This run uses the IHP SG13G2 PDK with a modified .lib file. The gates' delay, capacitance and power values were changed, so the results differ from those of the original IHP SG13G2. The other PDK files (.lef, .gds, wire RC) are unchanged.

$ cat src/rtl/mips_muldiv.sv
// mips_muldiv: iterative multiply/divide unit that owns the MIPS HI/LO registers.
// Handles MULTU/MULT/DIVU/DIV (op 00/01/10/11) over WIDTH+1 busy cycles, plus
// MTHI/MTLO writes while idle.
// Optional feature: define MIPS_MULDIV_DIVZERO_EN to add the dz output and a
// one-cycle early completion for divides by zero.
//
// Handshake: start is sampled only while busy=0. An accepted start makes busy=1
// on the following cycle; busy drops and done pulses for exactly one cycle when
// hi/lo hold the new result. A start seen while busy=1 is dropped, not queued.
module mips_muldiv #(
    parameter int WIDTH = 32
) (
    input  logic             clk,
    input  logic             reset,
    input  logic             start,
    input  logic [1:0]       op,
    input  logic [WIDTH-1:0] a,
    input  logic [WIDTH-1:0] b,
    input  logic             hi_we,
    input  logic             lo_we,
    input  logic [WIDTH-1:0] wdata,
    output logic             busy,
    output logic             done,
    output logic [WIDTH-1:0] hi,
    output logic [WIDTH-1:0] lo
`ifdef MIPS_MULDIV_DIVZERO_EN
    ,
    output logic             dz
`endif
);

    localparam int CW = $clog2(WIDTH);

    typedef enum logic [1:0] {
        S_IDLE = 2'd0,
        S_RUN  = 2'd1,
        S_FIX  = 2'd2
    } state_e;

    state_e             state_q, state_d;
    logic [CW-1:0]      count_q, count_d;
    logic               is_div_q, is_div_d;
    logic               neg_res_q, neg_res_d;   // product/quotient needs negation
    logic               neg_rem_q, neg_rem_d;   // remainder follows dividend sign
    logic [WIDTH-1:0]   opnd_q, opnd_d;         // |multiplicand| or |divisor|
    logic [2*WIDTH-1:0] acc_q, acc_d;           // {upper, lower} working register
    logic [WIDTH-1:0]   hi_q, hi_d;
    logic [WIDTH-1:0]   lo_q, lo_d;
    logic               done_q, done_d;
`ifdef MIPS_MULDIV_DIVZERO_EN
    logic               dz_q, dz_d;
    logic               dz_pend_q, dz_pend_d;
`endif

    // Operand magnitudes; unsigned ops pass operands through untouched.
    logic             sign_a, sign_b;
    logic [WIDTH-1:0] mag_a, mag_b;
    assign sign_a = op[0] & a[WIDTH-1];
    assign sign_b = op[0] & b[WIDTH-1];
    assign mag_a  = sign_a ? -a : a;
    assign mag_b  = sign_b ? -b : b;

    // Shift-add step: acc = {partial product, remaining multiplier bits}.
    logic [WIDTH:0]     mul_sum;
    logic [2*WIDTH-1:0] mul_next;
    assign mul_sum  = {1'b0, acc_q[2*WIDTH-1:WIDTH]} + (acc_q[0] ? {1'b0, opnd_q} : '0);
    assign mul_next = {mul_sum, acc_q[WIDTH-1:1]};

    // Restoring step: acc = {partial remainder, dividend/quotient bits}.
    // The shifted remainder can reach WIDTH+1 bits, so the compare is done at
    // that width; when it succeeds the true difference is below the divisor,
    // so its low WIDTH bits are the whole answer.
    logic [WIDTH:0]     div_shift;
    logic               div_ge;
    logic [WIDTH-1:0]   div_diff;
    logic [2*WIDTH-1:0] div_next;
    assign div_shift = {acc_q[2*WIDTH-1:WIDTH], acc_q[WIDTH-1]};
    assign div_ge    = div_shift >= {1'b0, opnd_q};
    assign div_diff  = div_shift[WIDTH-1:0] - opnd_q;
    assign div_next  = {(div_ge ? div_diff : div_shift[WIDTH-1:0]), acc_q[WIDTH-2:0], div_ge};

    // Sign correction applied on the FIX edge.
    logic [2*WIDTH-1:0] prod_fix;
    logic [WIDTH-1:0]   quo_fix, rem_fix;
    assign prod_fix = neg_res_q ? -acc_q : acc_q;
    assign quo_fix  = neg_res_q ? -acc_q[WIDTH-1:0] : acc_q[WIDTH-1:0];
    assign rem_fix  = neg_rem_q ? -acc_q[2*WIDTH-1:WIDTH] : acc_q[2*WIDTH-1:WIDTH];

    // Next-state, datapath and HI/LO update logic.
    always_comb begin
        state_d   = state_q;
        count_d   = count_q;
        is_div_d  = is_div_q;
        neg_res_d = neg_res_q;
        neg_rem_d = neg_rem_q;
        opnd_d    = opnd_q;
        acc_d     = acc_q;
        hi_d      = hi_q;
        lo_d      = lo_q;
        done_d    = 1'b0;
`ifdef MIPS_MULDIV_DIVZERO_EN
        dz_d      = 1'b0;
        dz_pend_d = dz_pend_q;
`endif
        unique case (state_q)
            S_IDLE: begin
                if (hi_we) hi_d = wdata;
                if (lo_we) lo_d = wdata;
                if (start) begin
                    is_div_d  = op[1];
                    neg_res_d = sign_a ^ sign_b;
                    neg_rem_d = sign_a;
                    count_d   = '0;
                    state_d   = S_RUN;
                    if (op[1]) begin
                        opnd_d = mag_b;
                        acc_d  = {{WIDTH{1'b0}}, mag_a};
                    end else begin
                        opnd_d = mag_a;
                        acc_d  = {{WIDTH{1'b0}}, mag_b};
                    end
`ifdef MIPS_MULDIV_DIVZERO_EN
                    dz_pend_d = 1'b0;
                    // Divide by zero completes on the very next edge: the FIX
                    // edge restores the dividend sign into hi, lo is forced.
                    if (op[1] && (b == '0)) begin
                        dz_pend_d = 1'b1;
                        acc_d     = {mag_a, {WIDTH{1'b1}}};
                        state_d   = S_FIX;
                    end
`endif
                end
            end
            S_RUN: begin
                acc_d   = is_div_q ? div_next : mul_next;
                count_d = count_q + CW'(1);
                if (count_q == CW'(WIDTH - 1)) begin
                    count_d = '0;
                    state_d = S_FIX;
                end
            end
            S_FIX: begin
                if (is_div_q) begin
                    hi_d = rem_fix;
                    lo_d = quo_fix;
                end else begin
                    hi_d = prod_fix[2*WIDTH-1:WIDTH];
                    lo_d = prod_fix[WIDTH-1:0];
                end
`ifdef MIPS_MULDIV_DIVZERO_EN
                if (dz_pend_q) lo_d = '1;
                dz_d      = dz_pend_q;
                dz_pend_d = 1'b0;
`endif
                done_d  = 1'b1;
                state_d = S_IDLE;
            end
            default: state_d = S_IDLE;
        endcase
    end

    // State and datapath registers with synchronous reset.
    always_ff @(posedge clk) begin
        if (reset) begin
            state_q   <= S_IDLE;
            count_q   <= '0;
            is_div_q  <= 1'b0;
            neg_res_q <= 1'b0;
            neg_rem_q <= 1'b0;
            opnd_q    <= '0;
            acc_q     <= '0;
            hi_q      <= '0;
            lo_q      <= '0;
            done_q    <= 1'b0;
`ifdef MIPS_MULDIV_DIVZERO_EN
            dz_q      <= 1'b0;
            dz_pend_q <= 1'b0;
`endif
        end else begin
            state_q   <= state_d;
            count_q   <= count_d;
            is_div_q  <= is_div_d;
            neg_res_q <= neg_res_d;
            neg_rem_q <= neg_rem_d;
            opnd_q    <= opnd_d;
            acc_q     <= acc_d;
            hi_q      <= hi_d;
            lo_q      <= lo_d;
            done_q    <= done_d;
`ifdef MIPS_MULDIV_DIVZERO_EN
            dz_q      <= dz_d;
            dz_pend_q <= dz_pend_d;
`endif
        end
    end

    assign busy = (state_q != S_IDLE);
    assign done = done_q;
    assign hi   = hi_q;
    assign lo   = lo_q;
`ifdef MIPS_MULDIV_DIVZERO_EN
    assign dz   = dz_q;
`endif

endmodule

$ cat config.mk
export PLATFORM = ihp-sg13g2
export DESIGN_NAME = mips_muldiv
export DESIGN_NICKNAME = d
export VERILOG_FILES = /design/src/rtl/mips_muldiv.sv
export SDC_FILE = /design/constraint.sdc
export NUM_CORES = 1
export LEC_CHECK = 0
export CAP_MARGIN = 20
export CORE_UTILIZATION = 65
export DETAILED_ROUTE_END_ITERATION = 8
export DONT_BUFFER_PORTS = 1
export LIB_FILES = /design/modified/sg13g2_stdcell_typ_1p20V_25C.lib
export PLACE_DENSITY_LB_ADDON = 0.12
export SLEW_MARGIN = 20
export SYNTH_ARGS = -nofsm -noshare
export SYNTH_HDL_FRONTEND = slang
export SYNTH_SLANG_ARGS = --single-unit
$ cat constraint.sdc
create_clock -name clk -period 6.3 [get_ports clk]
set_input_delay 0.63 -clock clk [delete_from_list [all_inputs] [get_ports clk]]
set_output_delay 0.63 -clock clk [all_outputs]
set_load 0.02 [all_outputs]
$ cat ihp-sg13g2_excerpts/config.mk
# From ihp-sg13g2/config.mk (excerpt)
# The design's config.mk overrides what is set with ?=.
export DONT_USE_CELLS += \
sg13g2_lgcp_1 \
sg13g2_sighold \
sg13g2_slgcp_1 \
sg13g2_dfrbp_2
export MIN_ROUTING_LAYER    ?= Metal2
export MAX_ROUTING_LAYER    ?= Metal5
$ cat ihp-sg13g2_excerpts/tech.lef
# From ihp-sg13g2/lef/sg13g2_tech.lef (excerpt)
LAYER Metal2
  TYPE ROUTING ;
  DIRECTION VERTICAL ;
  PITCH 0.48 ;
  WIDTH 0.20 ;
END Metal2
LAYER Metal3
  TYPE ROUTING ;
  DIRECTION HORIZONTAL ;
  PITCH 0.42 ;
  WIDTH 0.20 ;
END Metal3
LAYER Metal4
  TYPE ROUTING ;
  DIRECTION VERTICAL ;
  PITCH 0.48 ;
  WIDTH 0.20 ;
END Metal4
LAYER Metal5
  TYPE ROUTING ;
  DIRECTION HORIZONTAL ;
  PITCH 0.42 ;
  WIDTH 0.20 ;
END Metal5
# From ihp-sg13g2/lef/sg13g2_stdcell.lef (excerpt)
SITE CoreSite
  CLASS CORE ;
  SIZE 0.48 BY 3.78 ;
END CoreSite
$ cat ihp-sg13g2_excerpts/setRC.tcl
# From ihp-sg13g2/setRC.tcl (excerpt)
# Resistance in kohm and capacitance in pF, per um of wire. Final timing uses extracted values instead.
set_layer_rc -layer Metal2 -resistance 2.53519E-03 -capacitance 1.69121E-04
set_layer_rc -layer Metal3 -resistance 1.54329E-03 -capacitance 1.82832E-04
set_layer_rc -layer Metal4 -resistance 6.31424E-04 -capacitance 1.66454E-04
set_layer_rc -layer Metal5 -resistance 6.84051E-04 -capacitance 8.57431E-05
set_wire_rc -signal -resistance 2.07259E-03 -capacitance 1.73072E-04
set_wire_rc -clock -resistance 2.48603E-03 -capacitance 1.44812E-04
$ cat ihp-sg13g2_excerpts/modified/cells.lib
/* Modified .lib (not the original IHP SG13G2 values) */
/* Excerpt of the modified library that the flow read. Cells: for some kinds of gate, the type with
   the most total area after synthesis of run 1. It also covers part of the worst setup path after
   synthesis of run 1. Some of that path's arcs have their delay table, with only the index points
   near the path's slews and loads. Of an arc's conditions, only those that set its delay on the
   path are kept. Further tables are examples, with their first few index points only. Other cells,
   attributes and tables are omitted. */
/* /design/modified/sg13g2_stdcell_typ_1p20V_25C.lib (modified) */
library (sg13g2_stdcell_typ_1p20V_25C) {
  delay_model : table_lookup;
  capacitive_load_unit (1,pf);
  leakage_power_unit : "1pW";
  time_unit : "1ns";
  voltage_unit : "1V";
  nom_voltage : 1.2;
  power_lut_template (POWER_7x7ds1) {
    variable_1 : input_transition_time;
    variable_2 : total_output_net_capacitance;
  }
  lu_table_template (TIMING_DELAY_7x7ds1) {
    variable_1 : input_net_transition;
    variable_2 : total_output_net_capacitance;
  }
  power_lut_template (passive_POWER_7x1ds1) {
    variable_1 : input_transition_time;
  }
  cell (sg13g2_a21oi_1) {
    area : 9.072;
    cell_leakage_power : 62.9624;
    pin (Y) {
      direction : "output";
      function : "!((A1*A2)+B1)";
    }
    pin (A1) {
      direction : "input";
      capacitance : 0.00265225;
      rise_capacitance : 0.00262761;
      fall_capacitance : 0.00267689;
    }
    pin (A2) {
      direction : "input";
      capacitance : 0.00268355;
      rise_capacitance : 0.00272432;
      fall_capacitance : 0.00264278;
    }
    pin (B1) {
      direction : "input";
      capacitance : 0.0025329;
      rise_capacitance : 0.00259494;
      fall_capacitance : 0.00247086;
    }
  }
  cell (sg13g2_a22oi_1) {
    area : 10.8486;
    pin (Y) {
      direction : "output";
      function : "!((A1*A2)+(B1*B2))";
      timing () {
        related_pin : "B1";
        timing_sense : negative_unate;
        timing_type : combinational;
        when : "(A1 * !A2)";
        cell_fall (TIMING_DELAY_7x7ds1) {
          index_1 ("0.0186, 0.0966");
          index_2 ("0.001, 0.0234");
          values ( \
            "0.056184, 0.189508", \
            "0.0930557, 0.242778" \
          );
        }
      }
    }
    pin (A1) {
      direction : "input";
      capacitance : 0.00273118;
      rise_capacitance : 0.0027109;
      fall_capacitance : 0.00275145;
    }
    pin (A2) {
      direction : "input";
      capacitance : 0.00272421;
      rise_capacitance : 0.00276941;
      fall_capacitance : 0.00267901;
    }
    pin (B1) {
      direction : "input";
      capacitance : 0.00267333;
      rise_capacitance : 0.00279404;
      fall_capacitance : 0.00255262;
    }
    pin (B2) {
      direction : "input";
      capacitance : 0.00265354;
      rise_capacitance : 0.00270934;
      fall_capacitance : 0.00259776;
    }
  }
  cell (sg13g2_and2_1) {
    area : 9.072;
    cell_leakage_power : 94.9509;
    pin (X) {
      direction : "output";
      function : "(A*B)";
      timing () {
        related_pin : "B";
        timing_sense : positive_unate;
        timing_type : combinational;
        cell_rise (TIMING_DELAY_7x7ds1) {
          index_1 ("0.0966, 0.174, 0.3294");
          index_2 ("0.001, 0.0234");
          values ( \
            "0.181172, 0.305117", \
            "0.218691, 0.344768", \
            "0.27281, 0.40338" \
          );
        }
      }
    }
    pin (A) {
      direction : "input";
      capacitance : 0.00259341;
      rise_capacitance : 0.00259526;
      fall_capacitance : 0.00259155;
    }
    pin (B) {
      direction : "input";
      capacitance : 0.00258684;
      rise_capacitance : 0.00264129;
      fall_capacitance : 0.00253239;
    }
  }
  cell (sg13g2_buf_1) {
    area : 7.2576;
    cell_leakage_power : 55.1585;
    pin (X) {
      direction : "output";
      function : "A";
    }
    pin (A) {
      direction : "input";
      capacitance : 0.00251236;
      rise_capacitance : 0.00254493;
      fall_capacitance : 0.0024798;
    }
  }
  cell (sg13g2_buf_4) {
    area : 14.5152;
    pin (X) {
      direction : "output";
      function : "A";
      timing () {
        related_pin : "A";
        timing_sense : positive_unate;
        timing_type : combinational;
        cell_fall (TIMING_DELAY_7x7ds1) {
          index_1 ("0.0186, 0.0966, 0.174");
          index_2 ("0.001, 0.0936, 0.156");
          values ( \
            "0.0711868, 0.144376, 0.184747", \
            "0.113823, 0.188163, 0.228712", \
            "0.141958, 0.218676, 0.259189" \
          );
        }
      }
    }
    pin (A) {
      direction : "input";
      capacitance : 0.00410939;
      rise_capacitance : 0.00428371;
      fall_capacitance : 0.00393507;
    }
  }
  cell (sg13g2_dfrbpq_1) {
    area : 48.9888;
    cell_leakage_power : 449.254;
    pin (Q) {
      direction : "output";
      function : "IQ";
      timing () {
        related_pin : "CLK";
        timing_sense : non_unate;
        timing_type : rising_edge;
        cell_rise (TIMING_DELAY_7x7ds1) {
          index_1 ("0.0186, 0.0966, 0.174");
          index_2 ("0.001, 0.0234");
          values ( \
            "0.275109, 0.389939", \
            "0.341234, 0.457076", \
            "0.386412, 0.50204" \
          );
        }
      }
    }
    pin (CLK) {
      direction : "input";
      capacitance : 0.00321283;
      rise_capacitance : 0.00344445;
      fall_capacitance : 0.00294261;
      internal_power () {
        rise_power (passive_POWER_7x1ds1) {
          index_1 ("0.0186, 0.0966, 0.174");
          values ( \
            "0.012041, 0.0116199, 0.0116487" \
          );
        }
      }
    }
    pin (D) {
      direction : "input";
      capacitance : 0.00164676;
      rise_capacitance : 0.00163505;
      fall_capacitance : 0.00165848;
    }
    pin (RESET_B) {
      direction : "input";
      capacitance : 0.00590053;
      rise_capacitance : 0.00591204;
      fall_capacitance : 0.00589092;
    }
    ff (IQ,IQN) {
      clear : "RESET_B'";
      clocked_on : "CLK";
      next_state : "D";
    }
  }
  cell (sg13g2_inv_1) {
    area : 5.4432;
    cell_leakage_power : 46.6224;
    pin (Y) {
      direction : "output";
      function : "!(A)";
      timing () {
        related_pin : "A";
        timing_sense : negative_unate;
        timing_type : combinational;
        cell_rise (TIMING_DELAY_7x7ds1) {
          index_1 ("0.0186, 0.0966, 0.174");
          index_2 ("0.001, 0.0234, 0.039");
          values ( \
            "0.0230325, 0.0950845, 0.143513", \
            "0.0446134, 0.142664, 0.193023", \
            "0.0553944, 0.180354, 0.236585" \
          );
        }
      }
    }
    pin (A) {
      direction : "input";
      capacitance : 0.00295347;
      rise_capacitance : 0.00300678;
      fall_capacitance : 0.00290018;
    }
  }
  cell (sg13g2_mux2_1) {
    area : 18.144;
    cell_leakage_power : 172.437;
    pin (X) {
      direction : "output";
      function : "(!S*A0)+(S*A1)";
      timing () {
        related_pin : "A0";
        timing_sense : positive_unate;
        timing_type : combinational;
        cell_rise (TIMING_DELAY_7x7ds1) {
          index_1 ("0.0186, 0.0966, 0.174");
          index_2 ("0.001, 0.0234");
          values ( \
            "0.112756, 0.213546", \
            "0.163441, 0.264706", \
            "0.197932, 0.300472" \
          );
        }
      }
    }
    pin (A0) {
      direction : "input";
      capacitance : 0.00236347;
      rise_capacitance : 0.00239956;
      fall_capacitance : 0.00232737;
    }
    pin (A1) {
      direction : "input";
      capacitance : 0.00245192;
      rise_capacitance : 0.00248787;
      fall_capacitance : 0.00241597;
    }
    pin (S) {
      direction : "input";
      capacitance : 0.00429276;
      rise_capacitance : 0.0043321;
      fall_capacitance : 0.00425343;
    }
  }
  cell (sg13g2_nand2_1) {
    area : 7.2576;
    cell_leakage_power : 67.4338;
    pin (Y) {
      direction : "output";
      function : "!(A*B)";
    }
    pin (A) {
      direction : "input";
      capacitance : 0.00320338;
      rise_capacitance : 0.00324968;
      fall_capacitance : 0.00315708;
    }
    pin (B) {
      direction : "input";
      capacitance : 0.00330571;
      rise_capacitance : 0.00343659;
      fall_capacitance : 0.00317482;
    }
  }
  cell (sg13g2_nand2b_1) {
    area : 9.072;
    pin (Y) {
      direction : "output";
      function : "!(!A_N*B)";
      timing () {
        related_pin : "B";
        timing_sense : negative_unate;
        timing_type : combinational;
        cell_fall (TIMING_DELAY_7x7ds1) {
          index_1 ("0.0966, 0.174, 0.3294");
          index_2 ("0.001, 0.0234, 0.039");
          values ( \
            "0.101541, 0.278824, 0.386526", \
            "0.125207, 0.330059, 0.443129", \
            "0.156052, 0.414618, 0.541543" \
          );
        }
      }
    }
    pin (A_N) {
      direction : "input";
      capacitance : 0.00248882;
      rise_capacitance : 0.00252203;
      fall_capacitance : 0.00245561;
    }
    pin (B) {
      direction : "input";
      capacitance : 0.00335816;
      rise_capacitance : 0.00348952;
      fall_capacitance : 0.00322681;
    }
  }
  cell (sg13g2_nor2_1) {
    area : 7.2576;
    cell_leakage_power : 87.8989;
    pin (Y) {
      direction : "output";
      function : "!(A+B)";
      timing () {
        related_pin : "B";
        timing_sense : negative_unate;
        timing_type : combinational;
        cell_rise (TIMING_DELAY_7x7ds1) {
          index_1 ("0.0186, 0.0966, 0.174");
          index_2 ("0.001, 0.0234");
          values ( \
            "0.0666342, 0.315622", \
            "0.109638, 0.381993", \
            "0.132867, 0.444524" \
          );
        }
      }
      internal_power () {
        related_pin : "B";
        rise_power (POWER_7x7ds1) {
          index_1 ("0.0186, 0.0966");
          index_2 ("0.001, 0.0234");
          values ( \
            "0.00431553, 0.00512271", \
            "0.00415437, 0.00463335" \
          );
        }
      }
    }
    pin (A) {
      direction : "input";
      capacitance : 0.00243254;
      rise_capacitance : 0.00240974;
      fall_capacitance : 0.00245534;
    }
    pin (B) {
      direction : "input";
      capacitance : 0.00233525;
      rise_capacitance : 0.00239422;
      fall_capacitance : 0.00227627;
    }
  }
  cell (sg13g2_o21ai_1) {
    area : 9.072;
    cell_leakage_power : 68.3856;
    pin (Y) {
      direction : "output";
      function : "!((A1+A2)*B1)";
      timing () {
        related_pin : "A2";
        timing_sense : negative_unate;
        timing_type : combinational;
        cell_rise (TIMING_DELAY_7x7ds1) {
          index_1 ("0.0186, 0.0966");
          index_2 ("0.001, 0.0234");
          values ( \
            "0.0894802, 0.331037", \
            "0.134483, 0.385548" \
          );
        }
      }
    }
    pin (A1) {
      direction : "input";
      capacitance : 0.00262981;
      rise_capacitance : 0.00270206;
      fall_capacitance : 0.00255756;
    }
    pin (A2) {
      direction : "input";
      capacitance : 0.00260567;
      rise_capacitance : 0.00275148;
      fall_capacitance : 0.00245985;
    }
    pin (B1) {
      direction : "input";
      capacitance : 0.00250351;
      rise_capacitance : 0.0025737;
      fall_capacitance : 0.00243332;
    }
  }
  cell (sg13g2_or2_1) {
    area : 9.072;
    cell_leakage_power : 75.8307;
    pin (X) {
      direction : "output";
      function : "(A+B)";
    }
    pin (A) {
      direction : "input";
      capacitance : 0.00251812;
      rise_capacitance : 0.00250849;
      fall_capacitance : 0.00252775;
    }
    pin (B) {
      direction : "input";
      capacitance : 0.00234306;
      rise_capacitance : 0.00239594;
      fall_capacitance : 0.00229018;
    }
  }
  cell (sg13g2_or4_1) {
    area : 14.5152;
    pin (X) {
      direction : "output";
      function : "(A+B+C+D)";
      timing () {
        related_pin : "B";
        timing_sense : positive_unate;
        timing_type : combinational;
        cell_fall (TIMING_DELAY_7x7ds1) {
          index_1 ("0.0186, 0.0966");
          index_2 ("0.001, 0.0234");
          values ( \
            "0.355397, 0.525786", \
            "0.407388, 0.578084" \
          );
        }
      }
    }
    pin (A) {
      direction : "input";
      capacitance : 0.00263961;
      rise_capacitance : 0.00265304;
      fall_capacitance : 0.00262617;
    }
    pin (B) {
      direction : "input";
      capacitance : 0.00254709;
      rise_capacitance : 0.0025829;
      fall_capacitance : 0.0025113;
    }
    pin (C) {
      direction : "input";
      capacitance : 0.00251368;
      rise_capacitance : 0.00256568;
      fall_capacitance : 0.00246169;
    }
    pin (D) {
      direction : "input";
      capacitance : 0.00242994;
      rise_capacitance : 0.0025363;
      fall_capacitance : 0.00232357;
    }
  }
  cell (sg13g2_tiehi) {
    area : 7.2576;
    cell_leakage_power : 35.4203;
    pin (L_HI) {
      direction : "output";
      function : "1";
    }
  }
  cell (sg13g2_xnor2_1) {
    area : 14.5152;
    cell_leakage_power : 99.3312;
    pin (Y) {
      direction : "output";
      function : "!(A^B)";
      timing () {
        related_pin : "A";
        timing_sense : non_unate;
        timing_type : combinational;
        cell_rise (TIMING_DELAY_7x7ds1) {
          index_1 ("0.0186, 0.0966, 0.174");
          index_2 ("0.001, 0.0234, 0.039");
          values ( \
            "0.0718029, 0.246068, 0.364778", \
            "0.108158, 0.28853, 0.40772", \
            "0.130742, 0.325204, 0.445425" \
          );
        }
      }
      internal_power () {
        related_pin : "B";
        rise_power (POWER_7x7ds1) {
          index_1 ("0.0186, 0.0966, 0.174");
          index_2 ("0.001, 0.0234");
          values ( \
            "0.0126479, 0.0125953", \
            "0.0121118, 0.0123624", \
            "0.0121206, 0.0123846" \
          );
        }
      }
    }
    pin (A) {
      direction : "input";
      capacitance : 0.00556557;
      rise_capacitance : 0.00559843;
      fall_capacitance : 0.00553271;
    }
    pin (B) {
      direction : "input";
      capacitance : 0.00503743;
      rise_capacitance : 0.00505851;
      fall_capacitance : 0.00501634;
    }
  }
}
(results with the modified .lib)
* Word level (Yosys, flattened, before mapping)
Cells that the tools add are included.
W data, S select, Z words.
** Operators by class
- Add/subtract/negate cells :: 8
- $lt $le $gt $ge :: 1
- Eq/ne operators :: 7
- Muxes and demuxes :: 25
- Bitwise gates (word level) :: 3
- Reduce and logical (&&, ||, !) cells :: 9
** Operators by type and width (number)
- $mux W32 :: 12
- $mux W64 :: 3
- $neg A32 Y32 :: 4
- $pmux W32 S2 :: 2
- $pmux W64 S2 :: 1
- $neg A64 Y64 :: 1
- $add A32 B32 Y33 :: 1
- $ge A33 B32 Y1 :: 1
- $sub A32 B32 Y32 :: 1
- $mux W5 :: 2
- $pmux W5 S2 :: 1
- $reduce_and A2 Y1 :: 5
- $ne A2 B2 Y1 const B :: 4
- $reduce_bool A2 Y1 :: 3
- $add A5 B1 Y5 const B :: 1
- $eq A5 B5 Y1 const B :: 1
- $mux W2 :: 2
- $pmux W2 S2 :: 1
- $and A1 B1 Y1 :: 2
- $eq A2 B1 Y1 const B :: 1
- $eq A2 B2 Y1 const B :: 1
- $logic_not A2 Y1 :: 1
- $mux W1 :: 1
- $xor A1 B1 Y1 :: 1
** Storage, ports and cells
- Flip-flop bits (word level) :: 171
- Bits of input ports :: 103
- Output and inout port bits :: 66
- Logic and storage cells :: 63

* Depth between registers and ports, before layout
Gate-level depths: netlist of run 1.
- Word-level depth :: 5
- Depth in mapped cells :: 22
- Gate-level depth less buffers :: 14

* Worst setup path after synthesis of run 1
Ideal clock, no wire load.
- Kind :: input -> register
- Start :: input port b[0]
- End :: register acc_q[31]
- Library setup time :: 0.237 ns
- Arrival :: 4.400 ns
- Required time :: 6.063 ns
- Path slack :: 1.664 ns
- Cell stages on the path :: 18
- Buffers on the path :: 4
- Cell sequence :: buf_4 or4_1 buf_1 nor4_2 nand4_1 nor4_2 nand2b_1 nor2_1 buf_1 nand3_1 buf_2 or4_1 or3_1 o21ai_1 and2_1 a22oi_1 a21o_1 a21oi_1
** Between the ends
- Cells in the longest elaborated chain, start to end :: 5
** RTL lines
- from (decl) :: line 18 : input logic [WIDTH-1:0] b,
- $neg A32 Y32 :: line 61 : assign mag_b = sign_b ? -b : b;
- $mux W32 :: line 61
- $mux W32 :: line 115 : if (op[1]) begin
- $mux W64 :: line 109 : if (start) begin
- $pmux W64 S2 :: line 105 : unique case (state_q)
- to (signal assigned) :: line 171 : acc_q <= '0;
- to (signal assigned) :: line 186 : acc_q <= acc_d;
- to (decl) :: line 46 : logic [2*WIDTH-1:0] acc_q, acc_d;
Every way passes these cells. The select of a mux whose other input is x is not followed.
A chain may end at the register's enable or synchronous reset.

* Worst setup path in the final report of run 1
- Start :: register acc_q[0]
- End :: register hi_q[12] (netlist: hi[12])
** Between the ends
- Cells in the longest elaborated chain, start to end :: 4
** RTL lines
- $neg A64 Y64 :: line 85 : assign prod_fix = neg_res_q ? -acc_q : acc_q;
- $mux W64 :: line 85
- $mux W32 :: line 143 : if (is_div_q) begin
- $pmux W32 S2 :: line 105
- to (signal assigned) :: line 187 : hi_q <= hi_d;
- to (decl) :: line 47 : logic [WIDTH-1:0] hi_q, hi_d;
Every way passes these cells.

* Cells and area after synthesis of run 1, for the excerpt's cell types
** Cells by type
- dfrbpq_1 :: number 171, area 8377.1 um2
- xnor2_1 :: number 162, area 2351.5 um2
- nor2_1 :: number 305, area 2213.6 um2
- o21ai_1 :: number 214, area 1941.4 um2
- a21oi_1 :: number 199, area 1805.3 um2
- mux2_1 :: number 90, area 1633.0 um2
- nand2_1 :: number 220, area 1596.7 um2
- buf_1 :: number 219, area 1589.4 um2
- a22oi_1 :: number 55, area 596.7 um2
- nand2b_1 :: number 47, area 426.4 um2
- and2_1 :: number 43, area 390.1 um2
- buf_4 :: number 25, area 362.9 um2
- inv_1 :: number 65, area 353.8 um2
- or2_1 :: number 31, area 281.2 um2
- or4_1 :: number 8, area 116.1 um2
- tiehi :: number 1, area 7.3 um2
- other types (27) :: number 469, area 5450.5 um2
- total :: number 2324, area 29492.8 um2

* Slew, load and delay along the worst setup path after synthesis of run 1
Ideal clock, no wire load.
** Start of the path
- Kind :: input -> register
- Arrival at the input port :: 0.6300 ns
** Arcs
- buf_4 :: timing arc A to X, transitions fall to fall, input transition 0.0000 ns, fanout 5, output load 0.0136 pF, arc delay 0.0709 ns
- or4_1 :: timing arc B to X, transitions fall to fall, input transition 0.0284 ns, fanout 1, output load 0.0025 pF, arc delay 0.3732 ns
- buf_1 :: timing arc A to X, transitions fall to fall, input transition 0.0792 ns, fanout 3, output load 0.0100 pF, arc delay 0.1148 ns
- nor4_2 :: timing arc C to Y, transitions fall to rise, input transition 0.0479 ns, fanout 4, output load 0.0127 pF, arc delay 0.3216 ns
- nand4_1 :: timing arc B to Y, transitions rise to fall, input transition 0.3192 ns, fanout 3, output load 0.0100 pF, arc delay 0.3811 ns
- nor4_2 :: timing arc C to Y, transitions fall to rise, input transition 0.2956 ns, fanout 2, output load 0.0059 pF, arc delay 0.3414 ns
- nand2b_1 :: timing arc B to Y, transitions rise to fall, input transition 0.2672 ns, fanout 2, output load 0.0054 pF, arc delay 0.1908 ns
- nor2_1 :: timing arc B to Y, transitions fall to rise, input transition 0.1237 ns, fanout 1, output load 0.0025 pF, arc delay 0.1375 ns
- buf_1 :: timing arc A to X, transitions rise to rise, input transition 0.1124 ns, fanout 6, output load 0.0172 pF, arc delay 0.1541 ns
- nand3_1 :: timing arc B to Y, transitions rise to fall, input transition 0.0917 ns, fanout 1, output load 0.0029 pF, arc delay 0.1487 ns
- buf_2 :: timing arc A to X, transitions fall to fall, input transition 0.0986 ns, fanout 4, output load 0.0102 pF, arc delay 0.1261 ns
- or4_1 :: timing arc D to X, transitions fall to fall, input transition 0.0360 ns, fanout 3, output load 0.0074 pF, arc delay 0.3353 ns
- or3_1 :: timing arc C to X, transitions fall to fall, input transition 0.1096 ns, fanout 2, output load 0.0056 pF, arc delay 0.3152 ns
- o21ai_1 :: timing arc A2 to Y, transitions fall to rise, input transition 0.0843 ns, fanout 2, output load 0.0061 pF, arc delay 0.1840 ns
- and2_1 :: timing arc B to X, transitions rise to rise, input transition 0.1589 ns, fanout 1, output load 0.0028 pF, arc delay 0.2215 ns
- a22oi_1 :: timing arc B1 to Y, transitions rise to fall, input transition 0.0518 ns, fanout 1, output load 0.0024 pF, arc delay 0.0808 ns
- a21o_1 :: timing arc A2 to X, transitions fall to fall, input transition 0.0875 ns, fanout 1, output load 0.0027 pF, arc delay 0.1902 ns
- a21oi_1 :: timing arc A1 to Y, transitions fall to rise, input transition 0.0396 ns, fanout 1, output load 0.0016 pF, arc delay 0.0824 ns
** End of the path
- Arrival :: 4.3998 ns
- Required time :: 6.0634 ns
- Path slack :: 1.6636 ns

(results with the modified .lib)
==> results.md, run 1 <==
- Syn Std Cell Area: roughly 29000 um^2
- Clock Latency Late Sink: between 400 and 500 ps
- Antenna viol nets, final: 0
- Critical Path Start Type: register
- Die X: 248 um
- Leakage power: 614 nW
- Number of antenna violations at the first check in global routing: 0
- Synthesized area per cell: 12.7 um^2
- Die Y: 248 um
- First DRT Iteration DRCs: 1508
- Placed cell areas: 29700 um^2
- Antenna diodes: 0
- Crit. Startpoint: acc_q[0]
- PostCTS Resize Cnt: 0
- Clock Path Buffers: 3
- Layout area overhead: 6.07%
- CTS tree: done
- Average routed wire per standard cell: 30.1 um
- Global-route wire length before repair: 112 mm
- Max Slew Vio Count: 0
- Setup repair bufs after CTS: 0
- Tightest Pin Transition: 1050 ps
- Root Driver: buf_8
- Pre-antenna DRT Iters: 5
- Hold Vio Cnt, Final: 0
- GRT overflow: 0
- Max-fanout violation count: 1
- Clock transition at path regs: 40 ps
- Worst hold start: reset
- Pwr Density: 131 nW/um^2
- Critical path class: reg -> reg
- # clock sinks: 171
- HPWL Detailed: roughly 60 mm
- WL final: about 74 mm
- Skew final: 30.5 ps
- PortBufs: 0
- Share of layout cells above drive strength 1: 0.0300
- Yosys reg bits: around 170
- Worst EP arrival: between 5000 and 6000 ps
- Crit-path max FO: 8
- Largest net degree at the start of global routing: 132
- R2R Setup Slk: roughly 650 ps
- Endpoints failing setup: 0
- Post-synthesis sequential area ratio: 0.284
- Initial Util: 0.667
- Hold depth: 1
- R2r endpoint: hi[12]
- Cell Rows: 55
- # Max-Cap Violations: 0
- DRC: 0
- I/O pin count: 169
- Setup crit end kind: register
- Core area: 44200 um^2
- Data required, critical path: ~6500 ps
- Reg-to-Reg Start: acc_q[0]
- Distinct cells, synth: 43
- Vias per inst: just under 7
- H-tree levels: 5
- Period utilization: 0.897
- Hold Path Class: in -> reg
- Synth Warn #: 1
- Failing checks: max-fanout violations
- Status: complete, but fails checks
- Peak supply drop: between 0.003 and 0.004 V
- Post-Synthesis Cells: 2324
- Gr usage total: 0.156
- Vias in the first global route: 15.8k
- Nets: 2562
- Tapcells: 0
- Die area: 61500 um^2
- RSZ-0062 raised after global routing: no
- CTS Hold Bufs: 0
- Global placer's final weighted congestion: 0.605
- Worst hold endpoint: opnd_q[21]
- Setup TNS: 0 ps
- Num CTS Buffers: between 40 and 50
- R2R depth: 13
- Vias: between 15k and 20k
- FILL cells: 2262
- Design Area, Final: between 30000 and 40000 um^2
- Slew HR: 0.580
- Min cycle time layout: 5650 ps
- Maximum clock frequency: 177 MHz
==> cells in the final DEF (no fill, tap or decap), types with 5 or more instances in the layout <==
cell      count
a21o_1       37
a21oi_1     199
a221oi_1     47
a22oi_1      55
and2_1       43
buf_1       187
buf_16       16
buf_8        33
dfrbpq_1    171
inv_1        76
inv_2         5
mux2_1       90
nand2_1     220
nand2b_1     47
nand3_1      56
nand3b_1     13
nand4_1      19
nor2_1      305
nor2b_1      57
nor3_1       89
nor4_1       18
nor4_2        8
o21ai_1     214
or2_1        31
or3_1         7
or4_1         8
tiehi       171
xnor2_1     162
xor2_1       68
==> metal layers <==
layer,wire length [um],track usage,vias up
Metal5,261,0,-
Metal1,-,-,8031
Metal4,6460,0.0125,34
Metal3,33500,0.253,955
Metal2,34000,0.374,7795
==> how the worst max path moves through the flow <==
stage / to / slack [ps] / depth (start not counted)
after global routing: hi[12] / 160 / 13
after CTS: hi[31] / 820 / 14
after detailed placement: opnd_q[31] / 900 / 15
after floorplan: acc_q[31] / 1660 / 18
after global placement: acc_q[31] / 1080 / 15
final: hi[12] / 650 / 13
==> registers in the layout, summed over array words and instances, names as in the netlist <==
register and flops:
neg_res_q 1, done 1, hi 32, is_div_q 1
count_q 5, neg_rem_q 1, acc_q 64, opnd_q 32
lo 32, state_q 2
==> report_power, final <==
part	total (mW)	switching, mW	internal [mW]
registers	1.78	0.0774	1.70
clock network	1.60	0.433	1.17
logic	0.723	0.354	0.369
total	4.10	0.865	3.24
==> area by class of cell <==
cell class	count	area, um^2	share of cell area
multi-input cells	1808	18300	0.586
flip-flops and latches	171	8380	0.268
clock buffers	49	1500	0.0481
repair buffers	187	1360	0.0434
tie cells	171	1240	0.0397
inverters	71	401	0.0128
clock inverters	11	59.9	0.00191
==> metrics by stage <==
| step | hold WS [ps] | power [mW] | setup WS (ps) | utilization | cells |
|---|---|---|---|---|---|
| after floorplan | 521 | 2.39 | 1660 | - | 2494 |
| after global placement | 527 | 2.48 | 1080 | 0.672 | 2408 |
| after detailed placement | 541 | 2.50 | 899 | 0.672 | 2408 |
| after CTS | 349 | 4.09 | 818 | 0.708 | 2468 |
| after global routing | 311 | 4.23 | 158 | 0.708 | 2468 |
| final | 275 | 4.10 | 648 | 0.708 | 2468 |
==> Yosys cell counts (all sizes together) <==
| cell type | count | area share |
|---|---|---|
| nand4 | 19 | 0.0070 |
| buf | 271 | 0.079 |
| xor2 | 68 | 0.033 |
| or3 | 8 | 0.0035 |
| nand2 | 222 | 0.055 |
| a21o | 38 | 0.016 |
| and3 | 3 | 0.0013 |
| mux2 | 90 | 0.055 |
| xnor2 | 162 | 0.080 |
| and2 | 44 | 0.014 |
| dfrbpq | 171 | 0.28 |
| a221oi | 47 | 0.023 |
| nor3 | 90 | 0.028 |
| nor2 | 307 | 0.076 |
| and4 | 1 | 0.00049 |
| nand2b | 47 | 0.014 |
| nand3b | 13 | 0.0056 |
| o21ai | 214 | 0.066 |
| a21oi | 200 | 0.062 |
| dlygate4sd2 | 2 | 0.00098 |
| inv | 71 | 0.014 |
| nor4 | 26 | 0.013 |
| nor2b | 57 | 0.018 |
| tiehi | 1 | 0.00025 |
| a22oi | 55 | 0.020 |
| nand3 | 56 | 0.017 |
| or4 | 8 | 0.0039 |
| or2 | 33 | 0.010 |
==> cell families after synthesis <==
family          Yosys count  synth area share
compound gates          554             0.187
xor+xnor                230             0.113
buf+inv                 344            0.0938
flops                   171             0.284
mux                      90            0.0554
other cells               1          0.000246
simple gates            934             0.266
==> critical path, stage by stage, from the launching register on <==
cell and delay [ps]:
dfrbpq_1 530, nor4_2 470, nand3_1 450, or4_1 620
or4_1 480, nor4_2 380, nand4_1 470, nor2_2 380
a21oi_1 470, nor2_1 370, a21oi_1 220, xnor2_1 210
nor2_1 140, nor3_1 190
(Power assumes the default switching activity.)
==> inputs of run 2 (changes only) <==
==> constraint.sdc (replaced) <==
create_clock -name clk -period 6.3 [get_ports clk]
set_input_delay 0.63 -clock clk [delete_from_list [all_inputs] [get_ports clk]]
set_output_delay 0.63 -clock clk [all_outputs]
set_load 0.1 [all_outputs]
(results with the modified .lib)
==> run 2 against run 1 <==
Compared with the run above:
- the run still ends with max-fanout violations unresolved
- register-to-register slack got worse by 30 ps
- non-clock buffer count increased by 1
- fmax decreased by 0.47%
- total power increased by 1.9%
- first-iteration DRC count increased by 9.7%
- largest cell class unchanged
- sequential power increased by 4%
- final cell count about the same
- clock skew increased by 2.7 ps
- highest routed layer unchanged
- clock power about the same
==> results.md, run 2 (synthesis gave the netlist of run 1 again) <==
- Share of layout cells above drive strength 1: 0.0300
- Nets: between 2k and 3k
- Vias: 16.7k
- Global-route wire length before repair: 113 mm
- Initial Util: 0.667
- Number of antenna violations at the first check in global routing: 0
- Metal2 Wirelength: 34.8 mm
- Critical-path top delay cell: or4_1
- Crit-path max FO: 8
- Global placer's final weighted congestion: 0.610
- Placed cell areas: just under 30000 um^2
- Vias in the first global route: 15.9k
- HPWL Detailed: 59.9 mm
- Die X: about 250 um
- Worst slack, placed: about 720 ps
- Tapcells: 0
- # Max-Cap Violations: 0
- Min cycle time layout: 5680 ps
- Maximum clock frequency: 176 MHz
- Commonest cells after routing, fill and taps aside: nor2_1, nand2_1, o21ai_1, a21oi_1, buf_1
- Internal: 3.24 mW
- PostCTS Resize Cnt: 0
- Clk pwr share: 0.384
- Max-fanout violation count: 1
- Layout area overhead: 6.10%
- Clock Latency Late Sink: approximately 470 ps
- Setup repair bufs after CTS: 0
- Total power: 4.18 mW
- Period utilization: 0.901
- Worst EP arrival: 5880 ps
- Num CTS Buffers: 49
- Status: complete, but fails checks
- Tightest Pin Transition: around 1100 ps
- Vias per inst: between 6 and 7
- Data required, critical path: 6500 ps
- Die Y: roughly 250 um
- Top Family by Delay on Critical Path: simple AND/OR/NAND/NOR gates
- Comb power frac: 0.174
- Most common cell after layout, fill and taps aside: nor2_1
- Clock transition at path regs: around 30 ps
- Cell mode on critical path: nor4_2
- Sequential Power Share: 0.442
- Crit path largest cell delay: ~640 ps
- PortBufs: 0
- Hold Path Class: in -> reg
- WL Metal4: 6.71 mm
- Slew HR: 0.559
- Setup crit end kind: register
- Hold Vio Cnt, Final: 0
- Setup WS post-layout: 621 ps
- Antenna diodes: 0
- Critical Path Start Type: register
- Antenna viol nets, final: 0
- RSZ-0062 raised after global routing: no
- Reg-to-Reg Start: acc_q[0]
- Peak supply drop: 0.00377 V
- Hold slack final: 298 ps
- Bufs and invs on worst path: 0
- Failing checks: max-fanout violations
- GRT overflow: 0
- Average routed wire per standard cell: 30.4 um
- I/O pin count: 169
- # clock sinks: 171
- Setup TNS: 0 ps
- Worst hold start: reset
- Die area: around 62000 um^2
- Gr usage total: 0.158
- DRC: 0
- H-tree levels: 5
- Metal3 wire len: 33.4 mm
- Leakage power: 610 nW
- Design Area, Final: 31300 um^2
- CTS Hold Bufs: 0
- WL final: ~75 mm
- Critical path class: reg -> reg
- Pre-antenna DRT Iters: 5
- Root Driver: buf_8
- Cell Rows: 55
- First DRT Iteration DRCs: 1654
- Endpoints failing setup: 0
- Critical Path, Cell by Cell: nor4_2 -> nand3_1 -> or4_1 -> or4_1 -> nor4_2 -> nand4_1 -> nor2_2 -> a21o_2 -> and2_2 -> nand2_2 -> nor4_2 -> nor2_2 -> xnor2_1 -> o21ai_1
- CTS tree: done
- Pwr Density: 134 nW/um^2
- Clock Path Buffers: 3
- Switch share: 0.225
- Largest net degree at the start of global routing: 132
- Largest Register: acc_q
- Max Slew Vio Count: 0
- Skew final: between 30 and 40 ps
- Psw: approximately 0.94 mW
- Max reg flops: 64
- Crit. Startpoint: acc_q[0]
- Core area: 44200 um^2
[run 2: cell type report]
class	count	area, um^2
multi-input cells	1808	18300
clock inverters	11	59.9
flip-flops and latches	171	8380
fillers	2268	12900
tie cells	171	1240
clock buffers	49	1500
inverters	71	401
repair buffers	188	1360
[run 2: final timing paths]
check | to | slack [ps] | cells past startpoint
max | hi[30] | 620 | 14
min | hi[27] | 300 | 1
max reg2reg | hi[30] | 620 | 14
min reg2reg | opnd_q[4] | 550 | 2
[run 2: per-stage QoR]
step | instances | util
2_1_floorplan | 2494 | -
3_3_place_gp | 2409 | 0.672
3_5_place_dp | 2409 | 0.672
4_1_cts | 2469 | 0.708
5_1_grt | 2469 | 0.708
6_report | 2469 | 0.708
[run 2: routing by layer]
| layer | vias to the layer above | share of wire | GRT usage |
|---|---|---|---|
| Metal1 | 8039 | - | - |
| Metal2 | 7684 | 0.46 | 0.386 |
| Metal3 | 923 | 0.44 | 0.249 |
| Metal4 | 16 | 0.089 | 0.0124 |
| Metal5 | - | 0.0019 | 0 |
[run 2: power groups by stage]
stage,sequential (mW),combinational (mW),clock [mW]
global placement,1.86,0.693,0
finish,1.85,0.729,1.60
global route,1.85,0.787,1.66
detailed placement,1.86,0.708,0
CTS,1.85,0.713,1.60
floorplan,1.82,0.646,0
==> inputs of run 3 (changes only) <==
--- a/config.mk
+++ b/config.mk
@@ -6,7 +6,7 @@
 export NUM_CORES = 1
 export LEC_CHECK = 0
 export CAP_MARGIN = 20
-export CORE_UTILIZATION = 65
+export CORE_UTILIZATION = 59
 export DETAILED_ROUTE_END_ITERATION = 8
 export DONT_BUFFER_PORTS = 1
 export LIB_FILES = /design/modified/sg13g2_stdcell_typ_1p20V_25C.lib
==> constraint.sdc (replaced) <==
create_clock -name clk -period 4.71 [get_ports clk]
set_input_delay 0.471 -clock clk [delete_from_list [all_inputs] [get_ports clk]]
set_output_delay 0.471 -clock clk [all_outputs]
set_load 0.1 [all_outputs]
(results with the modified .lib)
==> run 3 against run 2 <==
Compared with the run above:
- the run ends with max-fanout violations, negative setup slack unresolved
- final area grew 4.0%
- critical path depth is 21 higher
- flip-flop and latch count unchanged
- worst setup slack got worse by 620 ps
- final cell count rose by 6.0%
- wire length is 3.3% higher
- clock-buffer cell count unchanged
- via count rose by 2.5%
- total power rose by 36%
- sequential share of layout area down 1.0 points
- fmax increased by 21%
- critical endpoint is now lo[13]
- largest cell class unchanged
==> results.md, run 3 (synthesis gave the netlist of run 1 again) <==
- Status: complete, but fails checks
- Failing checks: max-fanout violations, negative setup slack
- Global routing Metal3 resource utilization: 0.244
- Design Area, Final: 32600 um^2
- Critical-path top delay cell: or4_1
- Vias per inst: 6.53
- Number of antenna violations at the first check in global routing: 0
- Hold slack final: 147 ps
- Data required, critical path: 4920 ps
- Max Slew Vio Count: 0
- H-tree levels: 5
- HPWL Detailed: 62.0 mm
- Global Route Metal2 Usage: 0.352
- Top Family by Delay on Critical Path: buffers and inverters
- Pre-antenna DRT Iters: 5
- Hold Vio Cnt, Final: 0
- Gr usage total: 0.148
- Maximum clock frequency: 212 MHz
- Crit path largest cell delay: 450 ps
- Critical Path Start Type: register
- Period utilization: 1.00
- Min cycle time layout: 4710 ps
- Peak supply drop: 0.00620 V
- DRC: 0
- Critical path class: reg -> reg
- Num CTS Buffers: 49
- Die Y: 259 um
- Largest net degree at the start of global routing: ~130
- Cell Rows: 58
- Share of layout cells above drive strength 1: 0.0451
- Placed Instances: 2511
- Bufs and invs on worst path: 26
- Setup WS post-layout: -0.850 ps
- Max-fanout violation count: 1
- Tapcells: 0
- Worst slack, placed: -350 ps
- Average routed wire per standard cell: around 30 um
- CTS tree: done
- PortBufs: 0
- Pwr Density: 174 nW/um^2
- Clock Latency Late Sink: 460 ps
- Worst EP arrival: 4920 ps
- Placed cell areas: 30500 um^2
- GRT busiest layer: Metal2
- Initial Util: 0.603
- Global placer's final weighted congestion: 0.569
- Max reg flops: 64
- Hold Path Class: in -> reg
- Metal2 Wirelength: around 36 mm
- Clock Path Buffers: 3
- CTS Hold Bufs: 0
- Core area: 48900 um^2
- Metal3 wire len: 35.6 mm
- Setup TNS: -0.850 ps
- GRT overflow: 0
- Vias in the first global route: 16.1k
- RSZ-0062 raised after global routing: yes
- Clock transition at path regs: 40 ps
- I/O pin count: 169
- Endpoints failing setup: 1
- Antenna viol nets, final: 0
- Vias: about 17k
- Cell mode on critical path: buf_1
- Final Non-Filler Cells: ~2.6k
- Metal4 Use GR: 0.00530
- Root Driver: buf_8
- Largest Register: acc_q
- Leakage power: about 740 nW
- Antenna diodes: 0
- Layout area overhead: 10.4%
- Setup crit end kind: register
- WL final: roughly 77 mm
- Global-route wire length before repair: 115 mm
- Commonest cells after routing, fill and taps aside: buf_1, nor2_1, nand2_1, o21ai_1, a21oi_1
- First DRT Iteration DRCs: 1331
- Most common cell after layout, fill and taps aside: buf_1
- # Max-Cap Violations: 0
- Crit-path max FO: 3
- Die area: 66900 um^2
- Tightest Pin Transition: 1220 ps
- # clock sinks: 171
- WL Metal4: 5.93 mm
- Skew final: 23.8 ps
- Reg-to-Reg Start: acc_q[3]
- Die X: ~260 um
- Slew HR: 0.513
- Worst hold start: reset
- Nets: 2710
- Crit. Startpoint: acc_q[3]
- R2R Setup Slk: -0.8 ps
run 3: changes by cell type in the layout (fill, tap and decap cells not counted), moves of 3 or more:
| cell | previous run | this run |
|---|---|---|
| buf_1 | 188 | 314 |
| buf_2 | 0 | 18 |
| buf_4 | 0 | 3 |
| nor2_1 | 305 | 297 |
| nor2_2 | 2 | 10 |
| nor2b_1 | 57 | 54 |
| nor2b_2 | 0 | 3 |
| nor3_1 | 89 | 84 |
| nor3_2 | 1 | 6 |
| nor4_1 | 18 | 12 |
| nor4_2 | 8 | 14 |
run 3: routing by layer:
layer	vias up	part of all wire
Metal5	-	0.0015
Metal4	18	0.077
Metal3	842	0.46
Metal2	7883	0.46
Metal1	8328	-
run 3: cell type report:
type / count / area, um^2
repair buffers: 335 / 2490
fillers: 2642 / 16400
multi-input cells: 1808 / 18500
inverters: 71 / 401
clock inverters: 11 / 59.9
clock buffers: 49 / 1500
tie cells: 171 / 1240
flip-flops and latches: 171 / 8380
run 3: stage by stage:
step,utilization,total power [mW]
final,0.665,5.67
after floorplan,-,3.29
after global placement,0.623,3.46
after CTS,0.656,5.62
after global routing,0.665,5.83
after detailed placement,0.623,3.48
run 3: report_power, final:
| part | switching (mW) | total, mW | internal [mW] |
|---|---|---|---|
| clock network | 0.581 | 2.15 | 1.56 |
| logic | 0.517 | 1.07 | 0.553 |
| registers | 0.181 | 2.45 | 2.27 |
| total | 1.28 | 5.67 | 4.39 |
run 3: worst paths after layout:
check	end	depth (start not counted)
hold reg to reg	opnd_q[18]	2
hold / removal	opnd_q[26]	1
setup / recovery	lo[13]	35
setup reg to reg	lo[13]	35
run 3: what timing repair did:
| action | 4_1_cts | 5_1_grt |
|---|---|---|
| pin swaps | 1 | 33 |
| resized for setup | 3 | 27 |
| hold endpoints to repair | 0 | 0 |
| setup buffers | 1 | 44 |
| endpoints found under the setup margin | 4 | 34 |
